--- src/rtl/updown_mod_counter.sv ---
// Parametrised up/down modulo counter: programmable step, wrap or saturate,
// clamped parallel load, and registered overflow/underflow event pulses.
module updown_mod_counter #(
    parameter int WIDTH    = 5,
    parameter int MODULUS  = 2**WIDTH,
    parameter bit SATURATE = 1'b0
) (
    input  logic             CLOCK,
    input  logic             RESET,
    input  logic             CLEAR,
    input  logic             ENABLE,
    input  logic             LOAD,
    input  logic             UP,
    input  logic [WIDTH-1:0] STEP,
    input  logic [WIDTH-1:0] DATA,
    output logic [WIDTH-1:0] COUNT,
    output logic             OVF,
    output logic             UNF,
    output logic             AT_MAX,
    output logic             AT_ZERO
);

    localparam logic [WIDTH:0]   MOD_W = (WIDTH+1)'(MODULUS);
    localparam logic [WIDTH-1:0] MAX_C = WIDTH'(MODULUS - 1);

    logic [WIDTH:0]   sum;
    logic [WIDTH-1:0] count_nxt;
    logic             ovf_nxt;
    logic             unf_nxt;

    // Sum is one bit wider so the modulus compare sees the true carry.
    assign sum = {1'b0, COUNT} + {1'b0, STEP};

    always_comb begin
        count_nxt = COUNT;
        ovf_nxt   = 1'b0;
        unf_nxt   = 1'b0;
        if (CLEAR) begin
            count_nxt = '0;
        end else if (LOAD) begin
            count_nxt = ({1'b0, DATA} < MOD_W) ? DATA : MAX_C;
        end else if (ENABLE) begin
            if (UP) begin
                if (sum < MOD_W) begin
                    count_nxt = sum[WIDTH-1:0];
                end else begin
                    ovf_nxt = 1'b1;
                    // Wrapped result is below MODULUS, so WIDTH-bit arithmetic is exact.
                    count_nxt = SATURATE ? MAX_C : (sum[WIDTH-1:0] - MOD_W[WIDTH-1:0]);
                end
            end else begin
                if (STEP <= COUNT) begin
                    count_nxt = COUNT - STEP;
                end else begin
                    unf_nxt   = 1'b1;
                    count_nxt = SATURATE ? '0 : (COUNT + MOD_W[WIDTH-1:0] - STEP);
                end
            end
        end
    end

    always_ff @(posedge CLOCK or negedge RESET) begin
        if (!RESET) begin
            COUNT <= '0;
            OVF   <= 1'b0;
            UNF   <= 1'b0;
        end else begin
            COUNT <= count_nxt;
            OVF   <= ovf_nxt;
            UNF   <= unf_nxt;
        end
    end

    assign AT_MAX  = (COUNT == MAX_C);
    assign AT_ZERO = (COUNT == '0);

    // Simulation-only guards: unknown controls and out-of-range steps.
    always_ff @(posedge CLOCK) begin
        if (RESET) begin
            assert (!$isunknown({CLEAR, ENABLE, LOAD, UP}))
                else $error("updown_mod_counter: X on control input");
            if (ENABLE && !LOAD && !CLEAR) begin
                assert (!$isunknown(STEP) && ({1'b0, STEP} < MOD_W))
                    else $error("updown_mod_counter: STEP out of range");
            end
        end
    end

endmodule

--- config.mk ---
export PLATFORM = ihp-sg13g2
export DESIGN_NAME = updown_mod_counter
export DESIGN_NICKNAME = d
export VERILOG_FILES = /design/src/rtl/updown_mod_counter.sv
export SDC_FILE = /design/constraint.sdc
export NUM_CORES = 1
export LEC_CHECK = 0
export ABC_CLOCK_PERIOD_IN_PS = 2600
export CORE_AREA = 20 20 83 86
export DETAILED_ROUTE_END_ITERATION = 10
export DIE_AREA = 0 0 103 106
export DONT_BUFFER_PORTS = 1
export GPL_ROUTABILITY_DRIVEN = 0
export SYNTH_ARGS = -nofsm -noshare
export SYNTH_HDL_FRONTEND = slang
export SYNTH_SLANG_ARGS = --single-unit
--- constraint.sdc ---
create_clock -name CLOCK -period 2.6 [get_ports CLOCK]
set_input_delay 0.13 -clock CLOCK [delete_from_list [all_inputs] [get_ports CLOCK]]
set_output_delay 0.13 -clock CLOCK [all_outputs]
set_load 0.02 [all_outputs]
==> run summary, run 1 <==
The overall via count from detail_route is 793. The number of nets in the final layout came out at 132. Data arrives at the worst endpoint at 1.39 ns. The count of input and output buffers came out at 0. In this design, the largest share of critical-path delay is due to simple AND/OR/NAND/NOR gates. At the pin with the least slew margin, the transition time is ~0.26 ns.

At the worst endpoint, the required time is 2.62 ns. The number of search-and-repair iterations in the first detailed-routing pass is 4. The DRC violation total after the first TritonRoute iteration came out at 72. The flow ran to the end, and the final reports show no timing, DRC or antenna violations.

Buffers inserted during clock tree synthesis total 3. The maximum frequency from static timing analysis came out at 731.4 MHz. The count of mapped cells out of synthesis is around 110. The sequential area share after synthesis came out at approximately 25%.

The slowest stage of the critical path is the sg13g2_dfrbpq_1 cell. The cell area after layout is approximately 1400 um2. Traced cell by cell, the critical path runs through buf_1 > nor2_1 > a221oi_1 > or3_1 > a22oi_1 > a22oi_1 > nand4_1. The average detailed-routed wire length per instance came out at 26.63 um. TritonCTS built the clock tree.

The CTS clock-pin slew for the worst setup and hold paths is approximately 0.050 ns. In the synthesized netlist the dominant register cell turns out to be sg13g2_dfrbpq_1. In the synthesized netlist, the cells that appear most often are 14 x sg13g2_nor2_1, 13 x sg13g2_nand2_1, 9 x sg13g2_a22oi_1. The synthesis-stage register bit count is 7. The tap cell count is 0.

After synthesis, the netlist uses 26 different library cells. Dividing the synthesized area by the synthesized cell count gives 12.18 um2. The leakage power summed over all cells is 0.1507 uW. The final number of max-transition violations came out at 0.

The delay of the slowest cell on the worst path is around 0.27 ns. In this run the worst path has a maximum fanout of 7. The number of gates resized after CTS was 0. sg13g2_dfrbpq_1 takes more of the synthesized area than any other cell. The number of top-level design ports came out at 25.

The area share of the leading cell type in the synthesized netlist came out at 24.71%. The maximum number of pins on one net before global-route repair is 13. The end point of the most critical hold path is COUNT[1].

The depth of the worst register-to-register path is 7. The initial antenna violation count came out at 0. In the final routing, the length of wire on Metal2 measures 1.598 mm. The insertion delay of the later-clocked pin in the worst-skew pair came out at 0.15 ns. The number of H-tree levels is 1.

The min-delay analysis places its worst path in the category input port to flip-flop. STA classifies the critical path startpoint as a flip-flop. The area of the placeable core is 3774 um2. The share of post-route cells with drive strength above 1 is 3.478%. By instance count, the leading cell after synthesis is sg13g2_nor2_1. The net count after synthesis came out at 130.

After detailed routing, the number of remaining DRC violations is 0. The full die area is 10,920 um2. The maximum vdd ir drop came out at about 500 uV. The estimated wirelength of the detail-placed design came out at 2.582 mm. The CTS sink count is 7. The fraction of the cycle the final worst path needs is 52.59%. The cell sitting at the root of the clock tree is a sg13g2_buf_2. The residual overflow from global routing is 0. In this run the critical register-to-register path is launched from COUNT[1]. The wire length of the first global-routing pass is 4.953 mm.

The critical path class is flip-flop to flip-flop. Counting I/O delays and the setup requirement, the final critical path takes 1.367 ns. The repair_antennas step left the layout with diodes totalling 0. The width of the die is 103 um. The final setup violation count came out at 0.

The initial cell density of the core is 36.78%. The most frequent cell on the critical path is sg13g2_a22oi_1. The tool flagged a number of max-cap violations equal to 0.

The via count of the first global-routing pass was about 730. The vertical extent of the die came out at 106 um. The sum of buffers and inverters on the critical path is 1.

The worst register-to-register path ends at COUNT[4]. The number of setup buffers added after CTS came out at 0. The reg2reg setup slack came out at about 1.2 ns. The total routing resource utilization after global routing came out at under 10%.

The number of hold-slack violations in the final timing report came to 0. The routed length on Metal3 came out at about 1.4 mm. For the final database, setup skew stands at approximately 0.0047 ns. Summed over all layers, the routed wires come to about 3 mm. The number of antenna-violating nets in the routed design came out at 0. The worst slew slack as a fraction of its limit is 89.78%. The count of yosys warnings during synthesis is 1. Summing every instance area after synthesis gives 1388 um2. The quantity of hold-fixing buffers added after cts came out at 0. The post-layout utilization of the core is 36.06%. In this run the deepest clock path goes through 2 buffers. The worst hold path begins at CLEAR.

The sum of Metal4 wire segment lengths after detailed routing came out at 77 um. Setup repair after global routing left no endpoint under its margin. Sorting the synthesized cells by area gives the leading types as sg13g2_dfrbpq_1 25%, sg13g2_nor2_1 7.3%, sg13g2_a22oi_1 7.0%, sg13g2_nand2_1 6.8%, sg13g2_o21ai_1 5.2%. The via-per-instance ratio came out at 6.896. The total negative slack for setup checks is 0 ns. In this run the power density over the cells is 200.9 nW/um2. The number of placement rows is 16. The max-fanout violation count came to 0. The instance area after placement came out at 1328 um2. The number of cells on the worst hold path came out at 1.

The area growth from synthesis to layout is -1.961%. The worst setup path is captured at a flip-flop.
[logic make-up after synthesis]
logic type      count (synthesis)  synth area share, %
simple gates                   60                39.23
xor+xnor                        7                7.322
compound gates                 27                19.98
flops                           7                24.71
buf+inv                        13                8.760
[layer usage]
layer   share of wire (%)  vias up  track usage, %
Metal4                2.5        0               0
Metal3                 45       19           5.958
Metal2                 52      360           11.17
Metal5                  0        -               0
Metal1                  -      414               -
[power breakdown]
| group | internal [uW] | switching (uW) | total, uW |
|---|---|---|---|
| logic | 25.4 | 34.6 | 60.0 |
| registers | 154 | 10.7 | 165 |
| clock network | 23.9 | 24.7 | 48.8 |
[sequential cells by signal, summed over array words and instances (netlist names)]
signal  cells
UNF         1
COUNT       5
OVF         1
[placed cells by master, fill, tap and decap left out, types with 3 or more instances in the layout]
master	count
sg13g2_xnor2_1	5
sg13g2_buf_2	3
sg13g2_a21oi_1	7
sg13g2_inv_1	7
sg13g2_nand4_1	5
sg13g2_nor2_1	14
sg13g2_a221oi_1	3
sg13g2_buf_1	4
sg13g2_o21ai_1	8
sg13g2_and3_1	3
sg13g2_a22oi_1	9
sg13g2_nor3_1	3
sg13g2_nand2_1	13
sg13g2_nand2b_1	3
sg13g2_or3_1	3
sg13g2_dfrbpq_1	7
sg13g2_nand3_1	5
[worst max path at each step]
stage	to	start	cells after the start
6_report	COUNT[4]	COUNT[1]	7
5_1_grt	COUNT[4]	COUNT[1]	7
4_1_cts	COUNT[4]	COUNT[1]	7
3_5_place_dp	COUNT[4]	COUNT[2]	7
3_3_place_gp	COUNT[4]	COUNT[1]	7
2_1_floorplan	COUNT[4]	COUNT[0]	7
[per-stage QoR]
stage | hold WS (ns) | cells | power [uW] | setup slack, ns
floorplan | 0.1827 | 114 | 222.0 | 1.422
global placement | 0.1862 | 111 | 224.1 | 1.297
detailed placement | 0.1925 | 111 | 226.6 | 1.274
CTS | 0.02083 | 115 | 274.6 | 1.251
global route | 0.01387 | 115 | 286.6 | 1.110
finish | 0.02220 | 115 | 273.3 | 1.233
[worst register-to-register path: stages, from the launching register on]
cell and delay, ns:
sg13g2_dfrbpq_1 0.27, sg13g2_buf_1 0.25, sg13g2_nor2_1 0.09, sg13g2_a221oi_1 0.15, sg13g2_or3_1 0.16, sg13g2_a22oi_1 0.10
sg13g2_a22oi_1 0.09, sg13g2_nand4_1 0.12
[layout make-up]
class                           count  area, um2
Inverter                            6      32.66
Sequential cell                     7      342.9
Clock buffer                        3      27.22
Multi-Input combinational cell     94      923.5
Fill cell                         265       2413
Clock inverter                      1      5.443
Timing Repair Buffer                4      29.03
Note: power is estimated with default switching activity, not from simulation.
==> run 2, diff against run 1 <==
Settings changed: ABC_CLOCK_PERIOD_IN_PS 2600 to 1160.
Clock period 2.6 ns to 1.16 ns, I/O delays scaled along.
==> run 2 against run 1 <==
  * The flow now finishes with violations (negative setup slack)
  * Cell area is 18% higher
  * Critical path depth stayed put
  * Setup slack worse by 1.3 ns
  * Clock power is 140% higher
  * Critical path type unchanged
  * Critical endpoint is now COUNT[3]
  * Largest power group unchanged
==> run summary, run 2 (same netlist as run 1, synthesis figures left out) <==
The time the worst path needs with I/O delays and setup was 1.192 ns (was 1.367 ns). The cell chosen for the clock root is sg13g2_buf_2 (unchanged). The fraction of the cycle the final worst path needs is 102.8% (was 52.59%).

The power density over the cells was 411.7 nW/um2 (was 200.9 nW/um2). The required time reported for the critical path endpoint came out at 1.17 ns (was 2.62 ns). The residual overflow from global routing is 0 (unchanged).

The delay of the slowest cell on the worst path was 0.23 ns (was 0.27 ns). The CTS clock-pin slew for the worst setup and hold paths is 0.06 ns (was 0.05 ns). The final setup violation count came out at 2 (was 0). The largest register by flop count is COUNT (unchanged). The initial cell density of the core is 36.78% (unchanged). The end point of the most critical hold path is COUNT[1] (unchanged). Top flop regs: COUNT (5), OVF (1), UNF (1) (unchanged). The most common cell after layout, fill and taps aside is sg13g2_buf_1 (was sg13g2_nor2_1). The number of H-tree levels came to 1 (unchanged). The worst min-delay path startpoint is LOAD (was CLEAR). The worst path arrival time came out at 1.21 ns (was 1.39 ns).

The critical path endpoint category is a flip-flop (unchanged). The actual slew at the worst max-slew pin was 0.2090 ns (was 0.2562 ns). The endpoint of the most critical register-to-register path is COUNT[3] (was COUNT[4]). The total routing resource utilization after global routing came to 4.287% (was 4.084%). The overall via count from detail_route came out at 905 (was 793). The Metal3 track utilization from global routing is 6.353% (was 5.958%). The number of top-level design ports came out at 25 (unchanged). The maximum number of pins on one net before global-route repair was 13 (unchanged). The sum of routed wire length over all layers was 3.536 mm (was 3.063 mm). The total negative slack for setup checks came out at -0.03984 ns (was 0 ns). The number of hold-slack violations in the final timing report came out at 0 (unchanged). The insertion delay of the later-clocked pin in the worst-skew pair came to 0.16 ns (was 0.15 ns). The final number of max-transition violations is 0 (unchanged).

The average detailed-routed wire length per instance came out at 25.81 um (was 26.63 um). The vertical extent of the die is 106 um (unchanged). The least setup slack across all paths after layout is -0.03249 ns (was 1.233 ns). The share of post-route cells with drive strength above 1 is 12.41% (was 3.478%). The width of the die came out at 103 um (unchanged).

The synthesis-to-finish area growth came out at 15.69% (was -1.961%). The area of the placeable core came to 3774 um2 (unchanged). The final reports fail on negative setup slack.

The worst clock skew was 0.01455 ns (was 0.004728 ns). The number of buffers on the longest clock path is 2 (unchanged). The maximum vdd ir drop came out at 1286 uV (was 502.8 uV). The number of flip-flops in the largest register came out at 5 (unchanged). The via-per-instance ratio came out at 6.606 (was 6.896). The fraction of Metal2 tracks used by global routing is 11.45% (was 11.17%). The number of filler instances in the final layout is 239 (was 265).

Commonest cells after routing, fill and taps aside: 17 x sg13g2_buf_1, 13 x sg13g2_nor2_1, 11 x sg13g2_nand2_1 (was 14 x sg13g2_nor2_1, 13 x sg13g2_nand2_1, 9 x sg13g2_a22oi_1). The number of placement rows came out at 16 (unchanged). The initial antenna violation count was 0 (unchanged). The startpoint of the most critical register-to-register path is COUNT[0] (was COUNT[1]). The depth of the worst register-to-register path came to 7 (unchanged). The number of search-and-repair iterations in the first detailed-routing pass came out at 4 (unchanged).

The CTS sink count is 7 (unchanged). The post-layout utilization of the core came out at 42.55% (was 36.06%). The tap cell count is 0 (unchanged). The number of standard cells in the final layout excluding fillers came out at 137 (was 115). Unrepaired setup endpoints after global routing: true (was false). The maximum frequency from static timing analysis came out at 838.6 MHz (was 731.4 MHz). The instance area after placement is 1404 um2 (was 1328 um2). The leakage power summed over all cells came out at 0.1431 uW (was 0.1507 uW). The TritonCTS clock tree is done (unchanged). The kind of launch point of the worst setup path is a flip-flop (unchanged). The DRC violation count after routing came out at 0 (unchanged). The max-fanout violation count is 0 (unchanged). The wire length of the first global-routing pass was 5.133 mm (was 4.953 mm). The total clock buffers created by CTS is 3 (unchanged). The most crowded layer after global routing is Metal2 (unchanged). The number of antenna-violating nets in the routed design came out at 0 (unchanged). The final antenna diode count came to 0 (unchanged). The via count of the first global-routing pass is 772 (was 731). The critical path's slowest cell is sg13g2_dfrbpq_2 (was sg13g2_dfrbpq_1). The count of maximum capacitance violations is 0 (unchanged). The number of cells on the worst hold path came to 2 (was 1). Status: complete, but fails checks (was finished clean). The worst slew slack as a fraction of its limit came to 91.67% (was 89.78%). The cell area after layout was 1606 um2 (was 1361 um2). The maximum fanout encountered on the critical timing path is 6 (was 7).

Ordered cell list for the critical path: nand3_1 > buf_2 > a221oi_1 > nand3_1 > nand4_1 > nand4_1 > o21ai_1 (was buf_1 > nor2_1 > a221oi_1 > or3_1 > a22oi_1 > a22oi_1 > nand4_1). The full die area is 10,920 um2 (unchanged). The placement-stage worst setup slack came out at 0.001648 ns (was 1.274 ns). The path type of the worst min-delay path was input port to flip-flop (unchanged). The cell total after placement came out at 121 (was 111).

The reg2reg setup slack is -0.03 ns (was 1.23 ns). The count of input and output buffers came out at 0 (unchanged). The routing usage on Metal4 is 0.1379% (was 0%).

The estimated wirelength of the detail-placed design is 2.717 mm (was 2.582 mm). The number of nets in the final layout is 154 (was 132). The critical path class is flip-flop to flip-flop (unchanged). The DRC violation total after the first TritonRoute iteration came out at 104 (was 72).
-- run 2: cell count changes in the layout (fill, tap and decap cells not counted), moves of 2 or more --
cell                  delta
sg13g2_dfrbpq_2          +2
sg13g2_dfrbpq_1          -2
sg13g2_dlygate4sd3_1     +4
sg13g2_buf_2             +4
sg13g2_nand2_2           +2
sg13g2_buf_1            +13
sg13g2_nand2_1           -2
-- run 2: how the worst max path moves through the flow --
stage,start,end,slack [ns],depth (start not counted)
2_1_floorplan,COUNT[0],COUNT[4],0.01,7
3_3_place_gp,COUNT[1],COUNT[4],0.04,7
3_5_place_dp,COUNT[0],COUNT[3],0.002,7
4_1_cts,COUNT[0],COUNT[3],-0.005,7
5_1_grt,COUNT[0],COUNT[3],-0.10,8
6_report,COUNT[0],COUNT[3],-0.03,7
-- run 2: critical path: cells and delay by family, from the launching register on --
| family | cells | cell delay (ns) |
|---|---|---|
| AOI/OAI and AO/OA | 2 | 0.27 |
| and+or+nand+nor | 4 | 0.44 |
| DFF | 1 | 0.23 |
| buffers and inverters | 1 | 0.10 |
-- run 2: timing repair --
| item | CTS | global route |
|---|---|---|
| setup buffers | 4 | 4 |
| pin swaps | 5 | 17 |
| endpoints found under the hold margin | 7 | 3 |
| endpoints found under the setup margin | 3 | 7 |
| hold buffers | 3 | 1 |
| resized for setup | 2 | 9 |
-- run 2: area by class of cell --
type	count	area, um2	share of cell area [%]
sequential	7	346.6	21.58
timing repair buffer	26	239.5	14.92
clock buffer	3	27.22	1.695
clock inverter	1	5.443	0.3390
multi-input combinational	94	954.4	59.44
inverter	6	32.66	2.034
-- run 2: report_power, final --
part	internal (uW)	switching, uW
Combinational	81.9	102
Clock	53.8	62.1
Sequential	345	15.6
Total	481	180
-- run 2: through the flow --
stage / hold slack, ns / power [uW]
2_1_floorplan: 0.1107 / 498.3
3_3_place_gp: 0.1263 / 515.3
3_5_place_dp: 0.1180 / 519.5
4_1_cts: 0.004388 / 644.3
5_1_grt: 0.007538 / 691.4
6_report: 0.005959 / 661.0
-- run 2: layer usage --
metal	wire, um	share of wire (%)
Metal4	153	4.3
Metal5	0	0
Metal2	1803	51
Metal3	1579	45
==> run 3, diff against run 2 <==
Settings changed: CORE_AREA 20 20 83 86 to 18 18 81 84, DIE_AREA 0 0 103 106 to 0 0 99 102, SETUP_SLACK_MARGIN from default to 0.02.
==> run 3 against run 2 <==
  * Utilization is 4.2 points lower
  * First-iteration DRC count stayed put
  * Clock skew is 0.0012 ns lower
  * Non-clock buffer count is 6 lower
  * The run still ends with negative setup slack unresolved
  * Sequential power hardly changed
  * Largest power group unchanged
  * Highest routed layer unchanged
  * Final cell count is 4.4% lower
==> run summary, run 3 (same netlist as run 1, synthesis figures left out) <==
The time the worst path needs with I/O delays and setup is 1.175 ns (was 1.192 ns). The required time reported for the critical path endpoint came to 1.19 ns (was 1.17 ns). The maximum frequency from static timing analysis came out at 851.2 MHz (was 838.6 MHz).

The fraction of the cycle the final worst path needs came out at 101.3% (was 102.8%). The worst clock skew came out at 0.01334 ns (was 0.01455 ns). The average detailed-routed wire length per instance came out at 26.19 um (was 25.81 um). The DRC violation count after routing came out at 0 (unchanged).

The depth of the worst register-to-register path came out at 6 (was 7). The flip-flop and latch area came out at 346.6 um2 (unchanged). The synthesis-to-finish area growth came out at 10.85% (was 15.69%). The number of filler instances in the final layout came out at 267 (was 239). The critical path class is flip-flop to flip-flop (unchanged). The number of flip-flops in the largest register was 5 (unchanged). The number of antenna-violating nets in the routed design was 0 (unchanged). The largest register by flop count is COUNT (unchanged). The insertion delay of the later-clocked pin in the worst-skew pair is 0.16 ns (about the same). The final setup violation count is 1 (was 2). The kind of launch point of the worst setup path is a flip-flop (unchanged). The post-layout utilization of the core is 38.37% (was 42.55%).

The critical path endpoint category is a flip-flop (unchanged). The number of top-level design ports is 25 (unchanged). The final number of max-transition violations is 0 (unchanged). The via-per-instance ratio is 7.107 (was 6.606). The share of post-route cells with drive strength above 1 is 9.924% (was 12.41%). The worst path arrival time is 1.20 ns (was 1.21 ns). Commonest cells after routing, fill and taps aside: 14 x sg13g2_nor2_1, 13 x sg13g2_nand2_1, 12 x sg13g2_buf_1 (was 17 x sg13g2_buf_1, 13 x sg13g2_nor2_1, 11 x sg13g2_nand2_1). The worst slew slack as a fraction of its limit was 91.17% (was 91.67%).

The count of input and output buffers was 0 (unchanged). The tap cell count came out at 0 (unchanged). The vertical extent of the die came out at 102 um (was 106 um). The wire length of the first global-routing pass came to 5.263 mm (was 5.133 mm). Status: complete, but fails checks (unchanged). The path type of the worst min-delay path is input port to flip-flop (unchanged). The cell chosen for the clock root was sg13g2_buf_2 (unchanged). The number of buffers on the longest clock path is 2 (unchanged). The placement-stage worst setup slack was 0.0003311 ns (was 0.001648 ns). The final antenna diode count is 0 (unchanged).

The estimated wirelength of the detail-placed design came to 2.614 mm (was 2.717 mm). The total routing resource utilization after global routing is 4.860% (was 4.287%). The CTS sink count is 7 (unchanged). The sum of routed wire length over all layers came out at 3.431 mm (was 3.536 mm).

The number of H-tree levels is 1 (unchanged). The residual overflow from global routing came out at 0 (unchanged). The full die area is 10,100 um2 (was 10,920 um2). The number of hold-slack violations in the final timing report was 0 (unchanged). The instance area after placement came out at 1383 um2 (was 1404 um2). The count of maximum capacitance violations came to 0 (unchanged). The power after layout is 654.8 uW (was 661.0 uW). The most common cell after layout, fill and taps aside is sg13g2_nor2_1 (was sg13g2_buf_1). The TritonCTS clock tree is done (unchanged).

The number of cells on the worst hold path is 2 (unchanged). The max-fanout violation count is 0 (unchanged). The initial cell density of the core came out at 34.62% (was 36.78%). The overall via count from detail_route came out at 931 (was 905). The maximum number of pins on one net before global-route repair came out at 13 (unchanged). The leakage power summed over all cells came to 0.1586 uW (was 0.1431 uW). The via count of the first global-routing pass came to 756 (was 772). The number of placement rows is 17 (was 16). The maximum vdd ir drop is 3257 uV (was 1286 uV). The power density over the cells came to 425.6 nW/um2 (was 411.7 nW/um2). The area of the placeable core is 4010 um2 (was 3774 um2).

The DRC violation total after the first TritonRoute iteration came out at 104 (unchanged). Unrepaired setup endpoints after global routing: true (unchanged). Top flop regs: COUNT (5), OVF (1), UNF (1) (unchanged). The CTS clock-pin slew for the worst setup and hold paths came to 0.06 ns (about the same). The number of search-and-repair iterations in the first detailed-routing pass came out at 4 (unchanged).

The maximum fanout encountered on the critical timing path was 5 (was 6). The total clock buffers created by CTS came to 3 (unchanged). Violations in the final reports: negative setup slack (unchanged). The actual slew at the worst max-slew pin came out at 0.2215 ns (was 0.2090 ns). The number of nets in the final layout is 148 (was 154). The least setup slack across all paths after layout was -0.01475 ns (was -0.03249 ns). The cell area after layout was 1539 um2 (was 1606 um2). The initial antenna violation count is 0 (unchanged). The total negative slack for setup checks came out at -0.01475 ns (was -0.03984 ns). The area occupied by multi-input gates is 938.0 um2 (was 954.4 um2).

The width of the die is 99 um (was 103 um).
run 3: final cells by class:
class                           count  share of cell area [%]
Timing Repair Buffer               20                   12.26
Clock buffer                        3                   1.769
Multi-Input combinational cell     94                   60.97
Sequential cell                     7                   22.52
Inverter                            6                   2.123
Clock inverter                      1                  0.3538
run 3: worst paths after layout:
path | start | end | slack [ns]
setup / recovery | COUNT[0] | COUNT[4] | -0.01
hold / removal | LOAD | COUNT[0] | 0.02
setup reg to reg | COUNT[0] | COUNT[4] | -0.01
hold reg to reg | COUNT[4] | OVF | 0.44
max in group asynchronous | RESET | UNF | 0.59
min in group asynchronous | RESET | COUNT[0] | 0.54
run 3: critical path: stages, from the launching register on:
cell and delay, ns:
sg13g2_dfrbpq_2 0.22, sg13g2_nand3_1 0.15, sg13g2_a221oi_1 0.25, sg13g2_nand2_1 0.12, sg13g2_a22oi_1 0.11, sg13g2_or4_1 0.10
sg13g2_nand4_1 0.08
run 3: where the power goes:
part / switching (uW) / internal, uW
clock network: 63.8 / 53.8
logic: 100 / 77.7
registers: 14.0 / 345
run 3: stage by stage:
step,instances,hold WS (ns)
floorplan,114,0.1107
global placement,118,0.1290
detailed placement,118,0.1281
CTS,130,0.01932
global route,131,0.01712
finish,131,0.01777
run 3: timing repair:
item | 4_1_cts | 5_1_grt
hold endpoints to repair | 12 | 0
hold buffers | 4 | 0
gates resized for setup | 0 | 7
endpoints found under the setup margin | 2 | 7
setup buffers | 4 | 2
pin swaps | 4 | 17
cloned | 0 | 0
run 3: layer usage:
| layer | global-route usage, % | vias up | routed length (um) |
|---|---|---|---|
| Metal1 | - | 448 | - |
| Metal2 | 14.01 | 430 | 1698 |
| Metal4 | 0 | 0 | 332 |
| Metal3 | 6.243 | 53 | 1400 |
| Metal5 | 0 | - | 0 |
